$ cat src/rtl/store_trace_monitor.sv
// Store trace monitor: captures core data-memory stores into a show-ahead trace FIFO
// and classifies the run as pass/fail from the store stream.
module store_trace_monitor #(
  parameter int unsigned DEPTH        = 8,
  parameter logic [31:0] PASS_ADDR    = 32'd100,
  parameter logic [31:0] PASS_DATA    = 32'd25,
  parameter logic [31:0] SCRATCH_ADDR = 32'd96
) (
  input  logic                     clk,
  input  logic                     reset,
  input  logic                     memWrite,
  input  logic [31:0]              dataAddress,
  input  logic [31:0]              storeData,
  output logic                     traceValid,
  input  logic                     traceReady,
  output logic [31:0]              traceAddress,
  output logic [31:0]              traceData,
  output logic [$clog2(DEPTH):0]   count,
  output logic                     overflow,
  output logic                     done,
  output logic                     pass,
  output logic                     fail
);

  localparam int unsigned PtrW = $clog2(DEPTH);
  localparam int unsigned CntW = PtrW + 1;
  localparam logic [CntW-1:0] CntFull = CntW'(DEPTH);

  typedef enum logic [1:0] {StRun, StPass, StFail} state_e;

  state_e state_q, state_d;

  logic [63:0]     mem_q [DEPTH];
  logic [PtrW-1:0] wr_ptr_q, wr_ptr_d;
  logic [PtrW-1:0] rd_ptr_q, rd_ptr_d;
  logic [CntW-1:0] count_q, count_d;
  logic            overflow_q, overflow_d;

  logic push_req, push, pop, full;

  // Checker: only stores issued while running are judged; verdicts are terminal.
  always_comb begin
    state_d = state_q;
    unique case (state_q)
      StRun: begin
        if (memWrite) begin
          if (dataAddress == PASS_ADDR && storeData == PASS_DATA) begin
            state_d = StPass;
          end else if (dataAddress != SCRATCH_ADDR) begin
            state_d = StFail;
          end
        end
      end
      StPass:  state_d = StPass;
      StFail:  state_d = StFail;
      default: state_d = StFail;
    endcase
  end

  assign full     = (count_q == CntFull);
  assign pop      = traceValid & traceReady;
  assign push_req = memWrite & (state_q == StRun);
  // A full FIFO still accepts a store when the head leaves in the same cycle.
  assign push     = push_req & (~full | pop);

  always_comb begin
    wr_ptr_d   = wr_ptr_q;
    rd_ptr_d   = rd_ptr_q;
    count_d    = count_q;
    overflow_d = overflow_q | (push_req & ~push);
    if (push) begin
      wr_ptr_d = wr_ptr_q + 1'b1;
    end
    if (pop) begin
      rd_ptr_d = rd_ptr_q + 1'b1;
    end
    if (push && !pop) begin
      count_d = count_q + 1'b1;
    end else if (pop && !push) begin
      count_d = count_q - 1'b1;
    end
  end

  always_ff @(posedge clk or negedge reset) begin
    if (!reset) begin
      state_q    <= StRun;
      wr_ptr_q   <= '0;
      rd_ptr_q   <= '0;
      count_q    <= '0;
      overflow_q <= 1'b0;
      mem_q      <= '{default: '0};
    end else begin
      state_q    <= state_d;
      wr_ptr_q   <= wr_ptr_d;
      rd_ptr_q   <= rd_ptr_d;
      count_q    <= count_d;
      overflow_q <= overflow_d;
      if (push) begin
        mem_q[wr_ptr_q] <= {dataAddress, storeData};
      end
    end
  end

  assign traceValid   = (count_q != '0);
  assign traceAddress = mem_q[rd_ptr_q][63:32];
  assign traceData    = mem_q[rd_ptr_q][31:0];
  assign count        = count_q;
  assign overflow     = overflow_q;
  assign done         = (state_q != StRun);
  assign pass         = (state_q == StPass);
  assign fail         = (state_q == StFail);

endmodule

$ cat config.mk
export PLATFORM = asap7
export DESIGN_NAME = store_trace_monitor
export DESIGN_NICKNAME = d
export VERILOG_FILES = /design/src/rtl/store_trace_monitor.sv
export SDC_FILE = /design/constraint.sdc
export NUM_CORES = 1
export LEC_CHECK = 0
export BUFFER_PORTS_ARGS = -buffer_cell BUFx2_ASAP7_75t_R
export CAP_MARGIN = 20
export CORE_MARGIN = 1
export CORE_UTILIZATION = 35
export CORNER = TC
export CTS_BUF_LIST = BUFx16f_ASAP7_75t_R
export CTS_CLUSTER_DIAMETER = 5
export DETAILED_ROUTE_END_ITERATION = 12
export GPL_TIMING_DRIVEN = 0
export PLACE_DENSITY = 0.64
export SLEW_MARGIN = 40
export SYNTH_ARGS = -nofsm -noshare
export SYNTH_HDL_FRONTEND = slang
export SYNTH_SLANG_ARGS = --single-unit
$ cat constraint.sdc
# times in ps, capacitances in fF
create_clock -name clk -period 580 [get_ports clk]
set_input_delay 29 -clock clk [delete_from_list [all_inputs] [get_ports clk]]
set_output_delay 29 -clock clk [all_outputs]
set_load 0.5 [all_outputs]
$ cat asap7_excerpts/config.mk
# Some lines of asap7/config.mk
# The design's config.mk overrides what is set with ?=.
export DONT_USE_CELLS          = *x1p*_ASAP7* *xp*_ASAP7*
export DONT_USE_CELLS          += SDF* ICG*
export IO_PLACER_H             ?= M4
export IO_PLACER_V             ?= M5
export MIN_ROUTING_LAYER       ?= M2
export MIN_CLK_ROUTING_LAYER   ?= M4
export MAX_ROUTING_LAYER       ?= M7
$ cat asap7_excerpts/tech.lef
# Some lines of asap7/lef/asap7_tech_1x_201209.lef
LAYER M2
  TYPE ROUTING ;
  DIRECTION HORIZONTAL ;
  WIDTH 0.018 ;
  PITCH 0.045 0.036 ;
END M2
LAYER M3
  TYPE ROUTING ;
  DIRECTION VERTICAL ;
  PITCH 0.036 ;
  WIDTH 0.018 ;
END M3
LAYER M4
  TYPE ROUTING ;
  DIRECTION HORIZONTAL ;
  PITCH 0.048 ;
  WIDTH 0.024 ;
END M4
LAYER M5
  TYPE ROUTING ;
  DIRECTION VERTICAL ;
  PITCH 0.048 ;
  WIDTH 0.024 ;
END M5
LAYER M6
  TYPE ROUTING ;
  DIRECTION HORIZONTAL ;
  PITCH 0.064 ;
  WIDTH 0.032 ;
END M6
LAYER M7
  TYPE ROUTING ;
  DIRECTION VERTICAL ;
  PITCH 0.064 ;
  WIDTH 0.032 ;
  TYPE ROUTING ;
  DIRECTION VERTICAL ;
END M7
# Some lines of asap7/lef/asap7sc7p5t_28_R_1x_220121a.lef
SITE asap7sc7p5t
  CLASS CORE ;
  SIZE 0.054 BY 0.270 ;
END asap7sc7p5t
$ cat asap7_excerpts/setRC.tcl
# Some lines of asap7/setRC.tcl
# Resistance in kohm and capacitance in fF, per um of wire. Final timing uses extracted values instead.
set_layer_rc -layer M2 -resistance 4.62311E-02 -capacitance 1.84542E-01
set_layer_rc -layer M3 -resistance 3.63251E-02 -capacitance 1.53955E-01
set_layer_rc -layer M4 -resistance 2.03083E-02 -capacitance 1.89434E-01
set_layer_rc -layer M5 -resistance 1.93005E-02 -capacitance 1.71593E-01
set_layer_rc -layer M6 -resistance 1.18619E-02 -capacitance 1.76146E-01
set_layer_rc -layer M7 -resistance 1.25311E-02 -capacitance 1.47030E-01
set_wire_rc -signal -resistance 3.23151E-02 -capacitance 1.73323E-01
set_wire_rc -clock -resistance 5.13971E-02 -capacitance 1.44549E-01
$ cat asap7_excerpts/cells.lib
/* Excerpt of the cell library that the flow read, with its values unchanged. Cells: for some kinds
   of gate, the type with the most total area after synthesis (run 1). Some cells of the worst setup
   path after layout (run 1) are included. Some of that path's arcs have their delay table, in full.
   Where several tables fit an arc's edges, the slowest sets its delay; tables that set no delay on
   this path are left out. The other tables are samples, cut to their first index points. All files
   have the units and conditions of the first. Other cells, attributes and tables are omitted. */
/* asap7/lib/NLDM/asap7sc7p5t_AO_RVT_TT_nldm_211120.lib.gz */
library (asap7sc7p5t_AO_RVT_TT_nldm_211120) {
  delay_model : table_lookup;
  capacitive_load_unit (1,ff);
  leakage_power_unit : "1pW";
  time_unit : "1ps";
  voltage_unit : "1V";
  nom_temperature : 25;
  nom_voltage : 0.7;
  operating_conditions (PVT_0P7V_25C) {
    process : 1;
    temperature : 25;
    voltage : 0.7;
  }
  cell (AO21x1_ASAP7_75t_R) {
    area : 0.08748;
    leakage_power () {
      value : 121.333;
    }
    pin (Y) {
      direction : output;
      function : "(A1 * A2) + (B)";
    }
    pin (A1) {
      direction : input;
      capacitance : 0.556025;
      rise_capacitance : 0.556025;
      fall_capacitance : 0.547479;
    }
    pin (A2) {
      direction : input;
      capacitance : 0.57002;
      rise_capacitance : 0.57002;
      fall_capacitance : 0.56961;
    }
    pin (B) {
      direction : input;
      capacitance : 0.570737;
      rise_capacitance : 0.56451;
      fall_capacitance : 0.570737;
    }
  }
}
/* asap7/lib/NLDM/asap7sc7p5t_INVBUF_RVT_TT_nldm_220122.lib.gz */
library (asap7sc7p5t_INVBUF_RVT_TT_nldm_211120) {
  lu_table_template (delay_template_7x7_x1) {
    variable_1 : input_net_transition;
    variable_2 : total_output_net_capacitance;
  }
  cell (INVx1_ASAP7_75t_R) {
    area : 0.04374;
    pin (Y) {
      direction : output;
      function : "!A";
      timing () {
        related_pin : "A";
        timing_sense : negative_unate;
        timing_type : combinational;
        cell_fall (delay_template_7x7_x1) {
          index_1 ("5, 10, 20, 40, 80, 160, 320");
          index_2 ("0.72, 1.44, 2.88, 5.76, 11.52, 23.04, 46.08");
          values ( \
            "6.00518, 8.39622, 13.0781, 22.4237, 41.1426, 78.379, 153.031", \
            "7.71302, 10.1596, 14.8368, 24.1492, 42.761, 80.0613, 154.617", \
            "10.1061, 13.3743, 18.4017, 27.697, 46.399, 83.5346, 158.105", \
            "13.269, 17.8226, 24.5832, 35.049, 53.655, 90.7296, 165.181", \
            "17.3575, 23.7179, 33.1966, 47.1425, 68.0362, 105.158, 179.514", \
            "22.5185, 31.2389, 44.3655, 63.7283, 92.1292, 134.491, 208.906", \
            "28.6074, 40.4989, 58.5851, 85.3283, 124.678, 182.428, 267.697" \
          );
        }
      }
    }
    pin (A) {
      direction : input;
      capacitance : 0.619928;
      rise_capacitance : 0.619928;
      fall_capacitance : 0.619647;
    }
  }
}
/* asap7/lib/NLDM/asap7sc7p5t_OA_RVT_TT_nldm_211120.lib.gz */
library (asap7sc7p5t_OA_RVT_TT_nldm_211120) {
  lu_table_template (delay_template_7x7_x1) {
    variable_1 : input_net_transition;
    variable_2 : total_output_net_capacitance;
  }
  cell (OA21x2_ASAP7_75t_R) {
    area : 0.10206;
    pin (Y) {
      direction : output;
      function : "(A1 * B) + (A2 * B)";
      timing () {
        related_pin : "B";
        timing_sense : positive_unate;
        timing_type : combinational;
        when : "(A1 * !A2)";
        cell_fall (delay_template_7x7_x1) {
          index_1 ("5, 10, 20, 40, 80, 160, 320");
          index_2 ("1.44, 2.88, 5.76, 11.52, 23.04, 46.08, 92.16");
          values ( \
            "16.9089, 19.8966, 25.0504, 34.6623, 53.4749, 90.9577, 165.795", \
            "18.7101, 21.695, 26.8477, 36.534, 55.3382, 92.8392, 167.642", \
            "22.3075, 25.2924, 30.4652, 40.0904, 58.9273, 96.4172, 171.268", \
            "28.3945, 31.4929, 36.7573, 46.3906, 65.257, 102.726, 177.593", \
            "36.7889, 40.1235, 45.6043, 55.4034, 74.2957, 111.751, 186.578", \
            "48.1863, 51.918, 57.7729, 67.7989, 86.6876, 124.128, 198.964", \
            "63.6884, 67.9923, 74.4557, 84.8882, 103.901, 141.344, 216.153" \
          );
        }
      }
    }
    pin (A1) {
      direction : input;
      capacitance : 0.554684;
      rise_capacitance : 0.547145;
      fall_capacitance : 0.554684;
    }
    pin (A2) {
      direction : input;
      capacitance : 0.584891;
      rise_capacitance : 0.583924;
      fall_capacitance : 0.584891;
    }
    pin (B) {
      direction : input;
      capacitance : 0.572654;
      rise_capacitance : 0.572654;
      fall_capacitance : 0.565111;
    }
  }
}
/* asap7/lib/NLDM/asap7sc7p5t_SEQ_RVT_TT_nldm_220123.lib */
library (asap7sc7p5t_SEQ_RVT_TT_nldm_220123) {
  power_lut_template (passive_power_template_7x1) {
    variable_1 : input_transition_time;
  }
  cell (DFFASRHQNx1_ASAP7_75t_R) {
    area : 0.37908;
    leakage_power () {
      value : 288.555;
    }
    pin (QN) {
      direction : output;
      function : "IQN";
    }
    pin (CLK) {
      direction : input;
      capacitance : 0.462899;
      rise_capacitance : 0.462899;
      fall_capacitance : 0.461096;
      internal_power () {
        when : "(!D * !RESETN * !SETN * !QN)";
        rise_power (passive_power_template_7x1) {
          index_1 ("5, 10, 20");
          values ( \
            "0.267014, 0.264108, 0.259228" \
          );
        }
      }
    }
    pin (D) {
      direction : input;
      capacitance : 0.561679;
      rise_capacitance : 0.561679;
      fall_capacitance : 0.558755;
    }
    pin (RESETN) {
      direction : input;
      capacitance : 0.73979;
      rise_capacitance : 0.73979;
      fall_capacitance : 0.737324;
    }
    pin (SETN) {
      direction : input;
      capacitance : 1.07945;
      rise_capacitance : 1.07724;
      fall_capacitance : 1.07945;
    }
    ff (IQN,IQNN) {
      clear : "!SETN";
      clocked_on : "CLK";
      next_state : "!D";
      preset : "!RESETN";
    }
  }
}
/* asap7/lib/NLDM/asap7sc7p5t_SIMPLE_RVT_TT_nldm_211120.lib.gz */
library (asap7sc7p5t_SIMPLE_RVT_TT_nldm_211120) {
  lu_table_template (delay_template_7x7_x1) {
    variable_1 : input_net_transition;
    variable_2 : total_output_net_capacitance;
  }
  cell (NOR2x1_ASAP7_75t_R) {
    area : 0.08748;
    leakage_power () {
      value : 82.0628;
    }
    pin (Y) {
      direction : output;
      function : "(!A * !B)";
    }
    pin (A) {
      direction : input;
      capacitance : 1.00136;
      rise_capacitance : 0.963743;
      fall_capacitance : 1.00136;
    }
    pin (B) {
      direction : input;
      capacitance : 1.01718;
      rise_capacitance : 1.01718;
      fall_capacitance : 1.01471;
    }
  }
  cell (OR3x1_ASAP7_75t_R) {
    area : 0.08748;
    pin (Y) {
      direction : output;
      function : "(A) + (B) + (C)";
      timing () {
        related_pin : "B";
        timing_sense : positive_unate;
        timing_type : combinational;
        cell_fall (delay_template_7x7_x1) {
          index_1 ("5, 10, 20, 40, 80, 160, 320");
          index_2 ("0.72, 1.44, 2.88, 5.76, 11.52, 23.04, 46.08");
          values ( \
            "27.4302, 31.0292, 36.947, 47.2419, 66.3424, 103.807, 178.462", \
            "28.5706, 32.1562, 38.094, 48.3869, 67.5059, 104.964, 179.622", \
            "30.9661, 34.5532, 40.4876, 50.7821, 69.9154, 107.366, 182.025", \
            "35.4464, 39.0772, 45.0603, 55.3883, 74.5117, 111.955, 186.613", \
            "42.1911, 46.0072, 52.2006, 62.8343, 82.1971, 119.682, 194.327", \
            "52.2049, 56.285, 62.7755, 73.5906, 93.0974, 131.046, 205.641", \
            "67.7803, 72.1708, 79.2073, 90.3937, 110.074, 147.822, 223.104" \
          );
        }
      }
    }
    pin (A) {
      direction : input;
      capacitance : 0.591509;
      rise_capacitance : 0.591509;
      fall_capacitance : 0.589412;
    }
    pin (B) {
      direction : input;
      capacitance : 0.553062;
      rise_capacitance : 0.541743;
      fall_capacitance : 0.553062;
    }
    pin (C) {
      direction : input;
      capacitance : 0.553348;
      rise_capacitance : 0.540973;
      fall_capacitance : 0.553348;
    }
  }
}
# ---- Word-level counts from Yosys, hierarchy flattened
# Index checks and enable logic that the tools add are counted.
dict set report totals {
  wordCells 61
  out_inout_bits 73
  ff_bits 525
  input_bits 68
}
dict set report op_classes {
  n_lt_le_gt_ge 3
  bitwise 10
  eq_ne 8
  n_mux 12
  add_sub_neg 4
  reduce_logical 11
}
# operator count
set op_table {}
lappend op_table {{512-bit bitwise mux} 1}
lappend op_table {{64-bit binary-select mux with 3-bit select} 1}
lappend op_table {{64-bit demux with 3-bit select} 1}
lappend op_table {{64-bit 2-to-1 mux} 3}
lappend op_table {{32-bit by 5-bit == test with 1-bit output (second input constant)} 1}
lappend op_table {{32-bit by 7-bit == test with 1-bit output (second input constant)} 1}
lappend op_table {{32-bit by 7-bit != test with 1-bit output (second input constant)} 1}
lappend op_table {{4-bit >= comparator (second input constant)} 2}
lappend op_table {{4-bit 2-to-1 mux} 2}
lappend op_table {{3-bit NOT with 4-bit output} 2}
lappend op_table {{3-bit by 1-bit adder with 3-bit output (second input constant)} 2}
lappend op_table {{2-bit 2-to-1 mux} 3}
lappend op_table {{4-bit by 1-bit adder with 4-bit output (second input constant)} 1}
lappend op_table {{1-bit bitwise AND} 4}
lappend op_table {{4-bit == test (second input constant)} 1}
lappend op_table {{1-bit logical AND} 4}
lappend op_table {{4-bit by 1-bit < comparator with 1-bit output (second input constant)} 1}
lappend op_table {{2-bit one-hot mux with 2 select lines} 1}
lappend op_table {{2-bit nonzero test} 2}
lappend op_table {{4-bit nonzero test} 1}
lappend op_table {{4-bit by 1-bit subtractor with 4-bit output (second input constant)} 1}
lappend op_table {{3-bit != test (second input constant)} 1}
lappend op_table {{2-bit by 1-bit == test with 1-bit output (second input constant)} 1}
lappend op_table {{2-bit == test (second input constant)} 1}
lappend op_table {{other kinds (6)} 9}

# ---- Depth between registers and ports, before layout
# Gate-level depths: netlist (run 1).
dict set report depth {
  ltp_word 8
  mapped_depth 9
  ltp_nobuf 8
}

# ---- Least setup slack after synthesis (run 1)
# No wires, ideal clock.
dict set report synth_path {
  kind {reg2reg}
  startpoint {register count_q[3] (netlist: count[3])}
  endpoint {register count_q[2] (netlist: count[2])}
  t_arrival_ps 277.3
  synth_period_minus_slack_ps 296.3
  setup_time_ps 19.0
  n_path_buf 0
  path_slack_ps 283.7
  required_time_ps 561.0
  stages_incl_launch_ff 9
  cell_sequence {DFFASRHQNx1 -> OR2x2 -> OAI21x1 -> AO21x1 -> INVx2 -> FAx1 -> NOR2x1 -> AO21x1 -> XNOR2x2}
}
dict set report synth_via {
  elab_chain_len 7
  elab_cells_between_ends 12
  cone_classes {eq/ne (1); mux (1); bitwise (4); reduce/logical (6)}
}
# element line
set synth_rtl {}
lappend synth_rtl {{from (decl)} 36} ;# logic [CntW-1:0] count_q, count_d;
lappend synth_rtl {{from (signal assigned)} 96} ;# count_q <= count_d;
lappend synth_rtl {{4-bit nonzero test / 4-bit == test (equally long branches)} {104, 60}}
lappend synth_rtl {{1-bit bitwise AND / 1-bit NOT (equally long branches)} {61, 64}}
lappend synth_rtl {{1-bit bitwise OR} 64} ;# assign push = push_req & (~full | pop);
lappend synth_rtl {{1-bit bitwise AND} 64}
lappend synth_rtl {{1-bit zero test} 79} ;# end else if (pop && !push) begin
lappend synth_rtl {{1-bit logical AND} 79}
lappend synth_rtl {{2-bit nonzero test (no line)} -}
# Several ways; a longest one is shown, not always the timed one.
# A chain may end at the register's enable or synchronous reset.

# ---- Final worst setup path (run 1)
dict set report layout_path {
  startpoint {register rd_ptr_q[0]}
  endpoint {output port traceAddress[3]}
}
dict set report layout_via {
  elab_chain_len 4
}
# element line
set layout_rtl {}
lappend layout_rtl {{from (decl)} 35} ;# logic [PtrW-1:0] rd_ptr_q, rd_ptr_d;
lappend layout_rtl {{from (signal assigned)} 95} ;# rd_ptr_q <= rd_ptr_d;
lappend layout_rtl {{3-bit NOT with 4-bit output (implied by the code)} 105} ;# assign traceAddress = mem_q[rd_ptr_q][63:32];
lappend layout_rtl {{64-bit binary-select mux with 3-bit select} 105}
lappend layout_rtl {{64-bit 2-to-1 mux (2 in a row)} -}
lappend layout_rtl {{to (decl)} 16} ;# output logic [31:0] traceAddress,
# Every way passes these cells. The select of a mux whose other input is x is not followed.

# ---- The excerpt's cells in the synthesized netlist (run 1)
# cell count area_um2
set synth_cells_by_type {}
lappend synth_cells_by_type {DFFASRHQNx1 525 199.017}
lappend synth_cells_by_type {AO21x1 508 44.440}
lappend synth_cells_by_type {NOR2x1 325 28.431}
lappend synth_cells_by_type {OA21x2 129 13.166}
lappend synth_cells_by_type {INVx1 215 9.404}
lappend synth_cells_by_type {OR3x1 69 6.036}
lappend synth_cells_by_type {{types not in the excerpt (23)} 1068 103.241}
lappend synth_cells_by_type {total 2839 403.735}

# ---- Cell delays on the worst setup path of the routed design (run 1)
# Extracted parasitics: loads include the wires, and delays are computed at the effective capacitance, not at the whole load.
dict set report layout_launch {
  kind {reg2out}
  launch_clock_arrival_ps 89.3
}
# cell pins edges wire_delay_in_ps in_slew_ps load_cap_fF arc_delay_ps
set layout_arcs {}
lappend layout_arcs {DFFASRHQNx1 {CLK to QN} {rise to rise} 0.0 10.1 0.77 53.4}
lappend layout_arcs {BUFx2 {A to Y} {rise to rise} 0.1 19.1 4.73 28.7}
lappend layout_arcs {INVx1 {A to Y} {rise to fall} 0.6 25.9 3.73 22.8}
lappend layout_arcs {BUFx2 {A to Y} {fall to fall} 0.1 31.2 13.94 47.9}
lappend layout_arcs {BUFx2 {A to Y} {fall to fall} 1.9 55.7 12.32 51.6}
lappend layout_arcs {OA211x2 {C to Y} {fall to fall} 3.0 51.0 1.09 52.7}
lappend layout_arcs {OR3x1 {B to Y} {fall to fall} 0.1 14.4 1.00 31.0}
lappend layout_arcs {OA21x2 {B to Y} {fall to fall} 0.1 14.7 2.87 23.1}
lappend layout_arcs {BUFx2 {A to Y} {fall to fall} 0.8 17.6 0.76 21.5}
dict set report layout_path_end {
  t_arrival_ps 428.8
  required_time_ps 551.0
  path_slack_ps 122.2
}

==> results of run 1 <==
flip-flops by register name, summed over array words and instances (netlist names):
register	cells
count	4
mem_q	512
overflow	1
rd_ptr_q	3
state_q	2
wr_ptr_q	3
power groups by stage:
| stage | Combinational, W | Sequential, W | Clock, W |
|---|---|---|---|
| after floorplan | 0.00124 | 0.00101 | 0 |
| after global placement | 0.00180 | 0.00104 | 0 |
| after detailed placement | 0.00181 | 0.00101 | 0 |
| after CTS | 0.00184 | 0.000998 | 0.00164 |
| after global routing | 0.00191 | 0.00100 | 0.00169 |
| final | 0.00187 | 0.000999 | 0.00165 |
per-stage QoR:
stage	util (%)	hold slack (ps)	std cells	instance area, um2
after floorplan	-	7.84	3363	427
after global placement	38.6	56.2	3760	442
after detailed placement	39.0	40.4	3770	446
after CTS	43.0	0.215	4091	492
after global routing	43.0	0.648	4093	493
final	43.0	4.32	4093	493
path summary, 6_finish.rpt:
check,end,slack (ps),cells after the start
worst max-delay path,traceAddress[3],122,8
max in group asynchronous,mem_q[247],341,8
min in group asynchronous,mem_q[87],8,5
worst max register to register,mem_q[84],214,7
worst min-delay path,mem_q[31],4,4
worst min register to register,overflow,57,1
area by class of cell:
type,count,area share [%]
clock buffers,81,5.27
inverters,216,1.92
tie cells,525,4.66
repair buffers,266,4.74
clock inverters,70,1.52
well taps,313,1.85
multi-input cells,1802,34.6
plain buffers,295,5.02
flip-flops and latches,525,40.4
repair_timing:
item | 4_1_cts | 5_1_grt
hold buffers | 170 | 0
hold endpoints to repair | 629 | 0
resized for setup | 0 | 0
worst max-delay path: stages (launching register included):
cell and delay (ps):
DFFASRHQNx1 53, BUFx2 29, INVx1 23, BUFx2 48, BUFx2 52, OA211x2 53, OR3x1 31, OA21x2 23
BUFx2 22
per-layer routing:
metal / wire length [um] / share of wire, % / GRT usage (%) / vias to the layer above
M1: - / - / - / 10760
M2: 4580 / 33 / 28.7 / 18482
M3: 6630 / 48 / 25.0 / 3192
M4: 2150 / 16 / 4.86 / 331
M5: 457 / 3.3 / 2.72 / 2
M6: 0 / 0 / 0 / 0
M7: 0 / 0 / 0 / -
synth_stat cells (6+ instances only):
master | instances | area share (%)
BUFx3 | 37 | 0.80
AO21x2 | 9 | 0.23
DFFASRHQNx1 | 525 | 49
INVx1 | 215 | 2.3
OAI21x1 | 66 | 1.9
OR5x1 | 6 | 0.17
OA211x2 | 194 | 5.6
OR2x2 | 67 | 1.5
OR4x1 | 18 | 0.46
AND2x2 | 12 | 0.26
NOR2x1 | 325 | 7.0
AND4x1 | 118 | 3.0
AO21x1 | 508 | 11
BUFx6f | 26 | 0.94
BUFx4f | 18 | 0.52
NAND2x1 | 262 | 5.7
AND3x1 | 7 | 0.15
BUFx2 | 214 | 3.9
XNOR2x2 | 6 | 0.24
OR3x1 | 69 | 1.5
OA21x2 | 129 | 3.3
kinds of logic after synthesis:
kind of cell,share of synthesized area [%]
compound gates,22.1
xor+xnor,0.238
fa+ha+maj,0.0506
buf+inv,8.47
flops,49.3
other cells,0.0108
simple gates,19.8
==> impl_metrics.json, run 1 <==
{
  "status": "completed",
  "fin_crit_ps": 458,
  "grt_pass1_vias": 27653,
  "start_util_pct": 35.3,
  "startpoint_type": "flip-flop",
  "drt_iter0_drc": 1007,
  "async_reset_ff_share_pct": 100,
  "dr.pass1.iters": 4,
  "ys_ff_latch": 525,
  "ant_nets": 0,
  "drc_errors": 0,
  "htree_levels": 3,
  "crit_arrival_ps": 429,
  "cap_violations": 0,
  "hold_class": "in -> reg",
  "drv_slew": 0,
  "grt_pass1_wl_um": 19100,
  "clkLatencyLatePin_ps": 89,
  "diodes": 0,
  "via_per_inst": 8.01,
  "cts_tree": "done",
  "yosysWarnings": 1,
  "gp_congestion": 0.610,
  "hp-start": "storeData[31]",
  "power_switching_w": 0.00171,
  "combPwrFrac_pct": 41.4,
  "syn_area_per_cell_um2": 0.142,
  "synthToLayoutAreaGrowth_pct": 22.0,
  "wl_um": 13800,
  "multi_input_area_um2": 170,
  "p_leak_nw": 396,
  "grt_max_degree": 67,
  "netlist_instances": 2839,
  "core_area_mm2": 0.00114,
  "slew_headroom_pct": 52.4,
  "crit_type": "reg -> out",
  "power_w": 0.00451,
  "endpoint_kind": "output pin",
  "overflow": 0,
  "final.setup.tns_ps": 0,
  "grt_use_total_pct": 12.5,
  "syn_area_um2": 404,
  "root_buffer": "BUFx16f",
  "setup_viol_count_final": 0,
  "max_freq_mhz": 2180,
  "cp-startpoint": "rd_ptr_q[0]",
  "worst_slew_pin_slew_ps": 152,
  "place_ws_ps": 222,
  "drive_gt1_share_pct": 29.8,
  "num_rows": 125,
  "die_y_um": 36.0,
  "wl_per_cell_um": 3.38,
  "hpwl_um": 9090,
  "cts_setup_buffers": 0,
  "fin_nets": 3781,
  "worst_slack_ps": 122,
  "most-common-layout-cells": "DFFASRHQNx1, TIEHIx1, AO21x1",
  "fillers": 5700,
  "regArea_um2": 199,
  "rsz0062_at_grt": "false",
  "vdd_drop_max_mv": 5.80,
  "internal_power_w": 0.00280,
  "ys_types": 29,
  "crit_fanout": 10,
  "io_buffers": 84,
  "num_io_pins": 141,
  "seq_power_share_pct": 22.1,
  "die_x_um": 36.0,
  "r2r-start": "count[2]",
  "path_clk_slew_ps": 12,
  "p_clk_share_pct": 36.5,
  "required_ps": 551,
  "numCtsBuffers": 81,
  "vias": 32767,
  "synth_ff_type": "DFFASRHQNx1",
  "finalCritPeriodShare_pct": 78.9,
  "dieArea_mm2": 0.00129,
  "p_per_area_mw_per_mm2": 9160,
  "swShare_pct": 38.0,
  "ys_seq_area_share_pct": 49.3,
  "clock_path_buffers": 3,
  "clock-sinks": 525,
  "skew_ps": 9.22,
  "final_hold_viol_count": 0
}
No activity file was read; power rests on OpenSTA's default activity.
==> run 2: changes to the inputs <==
Settings changed: ABC_AREA from default to 1.
Clock period 580 ps to 460 ps, I/O delays scaled along.
==> run 2 against run 1 <==
Against the previous run: non-clock buffer count down 76; critical path depth fell by 2; clock skew increased by 5.6 ps; global-route usage down 0.77 points; count of clock-buffer cells in the layout grew 16; largest cell class unchanged; critical endpoint is now traceAddress[11]; via count fell by 6.4%; register-to-register slack lost 130 ps; utilization rose by 0.16 points; synthesized cell count fell by 4.3%.
==> impl_metrics.json, run 2 <==
{
  "p_leak_nw": 442,
  "slew_headroom_pct": 60.4,
  "cts_tree": "done",
  "drive_gt1_share_pct": 20.8,
  "async_reset_ff_share_pct": 100,
  "synth_top_area_share_pct": 48.0,
  "synth_area_leaders": "DFFASRHQNx1, OAI21x1, NAND2x1, AO221x1, AOI21x1",
  "netlist_instances": 2717,
  "p_per_area_mw_per_mm2": 11200,
  "clock_path_buffers": 3,
  "fin_cells": 3962,
  "wl_per_cell_um": 3.28,
  "crit_fanout": 10,
  "htree_levels": 3,
  "grt_pass1_vias": 26516,
  "numCtsBuffers": 94,
  "path_clk_slew_ps": 13,
  "crit_type": "reg -> out",
  "r2r-end": "count[2]",
  "wl_um": 13000,
  "regArea_um2": 199,
  "hp-start": "dataAddress[26]",
  "syn_area_um2": 415,
  "drc_errors": 0,
  "critPathMostFrequentCell": "BUFx2",
  "skew_ps": 14.8,
  "endpoint_kind": "output pin",
  "ctsResizeCount": 0,
  "finalCritPeriodShare_pct": 96.1,
  "clock-sinks": 525,
  "crit_chain": "INVx1 -> BUFx2 -> BUFx2 -> AOI21x1 -> OA22x2 -> BUFx2",
  "fin_crit_ps": 442,
  "grt_use_total_pct": 11.7,
  "num_rows": 127,
  "setup_viol_count_final": 0,
  "crit_slowest_cell": "BUFx2",
  "fillers": 5857,
  "vias": 30671,
  "yosysMostFrequentCell": "NAND2x1",
  "hold_class": "in -> reg",
  "dr.pass1.iters": 4,
  "reg2reg_slack_ps": 82,
  "startpoint_type": "flip-flop",
  "slowest_delay_ps": 74,
  "grt_max_degree": 63,
  "r2r-start": "count[1]",
  "worst_slew_pin_slew_ps": 127,
  "mostFrequentLayoutCell": "NAND2x1",
  "overflow": 0,
  "gp_congestion": 0.577,
  "most-common-layout-cells": "NAND2x1, DFFASRHQNx1, TIEHIx1",
  "power_w": 0.00569,
  "ys_ff_latch": 525,
  "final.setup.tns_ps": 0,
  "rr_worst_depth": 9,
  "multi_input_area_um2": 175,
  "clkLatencyLatePin_ps": 95,
  "num_io_pins": 141,
  "min_path_cells": 5,
  "io_buffers": 77,
  "ys_top_cells_by_count": "NAND2x1, DFFASRHQNx1, OAI21x1, INVx1, BUFx2",
  "ys_seq_area_share_pct": 48.0,
  "die_x_um": 36.4,
  "holdPathEnd": "mem_q[58]",
  "grt_pass1_wl_um": 18100,
  "cap_violations": 0,
  "final_util_pct": 43.2,
  "diodes": 0,
  "synth_top_area_cell": "DFFASRHQNx1",
  "die_y_um": 36.4,
  "yosysWarnings": 1,
  "drv_slew": 0,
  "synthToLayoutAreaGrowth_pct": 22.7,
  "synth_ff_type": "DFFASRHQNx1",
  "final_hold_viol_count": 0,
  "largest_register": "mem_q",
  "dieArea_mm2": 0.00133,
  "vdd_drop_max_mv": 4.49,
  "place_ws_ps": 81.3,
  "drt_iter0_drc": 790,
  "hpwl_um": 8690,
  "ys_types": 29,
  "start_util_pct": 35.2,
  "syn_area_per_cell_um2": 0.153,
  "status": "completed",
  "crit_arrival_ps": 419,
  "max_freq_mhz": 2260,
  "fin_nets": 3632,
  "largest_register_ffs": 512,
  "ant_nets": 0,
  "worst_slack_ps": 17.8,
  "rsz0062_at_grt": "false",
  "dp_cells": 3646,
  "required_ps": 437,
  "core_area_mm2": 0.00118,
  "via_per_inst": 7.74,
  "root_buffer": "BUFx16f"
}
run 2: changes by cell type in the layout (fill, tap and decap cells not counted), moves of 130 or more:
cell	previous run	this run
OAI21x1	66	520
AO21x1	508	130
NAND2x1	262	551
NOR2x1	325	66
OA211x2	194	0
AOI21x1	1	131
run 2: stage by stage:
step	cell area, um2	hold slack, ps
after detailed placement	457	24.3
after global placement	452	54.8
after CTS	509	0.0107
after global routing	509	5.81
after floorplan	437	1.84
final	509	7.12
run 2: worst max-delay path: cells and delay by family (launching register included):
family	cells	cell delay, ps
AO/OA/AOI/OAI	2	61
flip-flops	1	72
buffers and inverters	4	182
run 2: worst max path at each step:
stage | to | slack, ps | startpoint | cells after the start
2_1_floorplan | count[2] | 133 | count[1] | 9
3_3_place_gp | mem_q[50] | -621 | reset | 1
3_5_place_dp | count[2] | 81 | count[1] | 9
4_1_cts | traceAddress[11] | 13 | rd_ptr_q[0] | 6
5_1_grt | traceAddress[11] | 11 | rd_ptr_q[0] | 6
6_report | traceAddress[11] | 18 | rd_ptr_q[0] | 6
run 2: per-layer routing:
layer | track usage, % | wire length, um
M4 | 3.70 | 1680
M7 | 0.0882 | 11
M3 | 23.3 | 6230
M6 | 0.0282 | 15
M2 | 27.6 | 4620
M5 | 2.81 | 438
run 2: cell families (layout without fill, tap and decap cells):
logic type / count (synthesis) / after routing / share of synthesized area [%]
AOI/OAI and AO/OA: 965 / 965 / 27.5
xor gates and xnor gates: 6 / 6 / 0.232
adders and majority gates: 1 / 1 / 0.0492
buffers and inverters: 541 / 944 / 9.81
DFF: 525 / 525 / 48.0
other: 1 / 525 / 0.0106
and+or+nand+nor: 678 / 678 / 14.4
run 2: final cells by class:
| class | instances | share of cell area [%] |
|---|---|---|
| Sequential cell | 525 | 39.1 |
| Multi-Input combinational cell | 1650 | 34.4 |
| Clock buffer | 97 | 6.12 |
| Buffer | 259 | 5.57 |
| Tie cell | 525 | 4.51 |
| Timing Repair Buffer | 226 | 3.97 |
| Inverter | 282 | 2.43 |
| Clock inverter | 80 | 2.11 |
| Tap cell | 318 | 1.82 |
run 2: power breakdown:
part	internal, W	switching [W]	total, W	leakage, nW
combinational	0.000782	0.00116	0.00194	275
sequential	0.00128	0.0000614	0.00134	108
clock	0.00153	0.000879	0.00241	58.7
run 2: timing repair:
item / 4_1_cts / 5_1_grt
hold endpoints to repair: 630 / 0
hold buffers: 139 / 0
setup buffers: 0 / 0
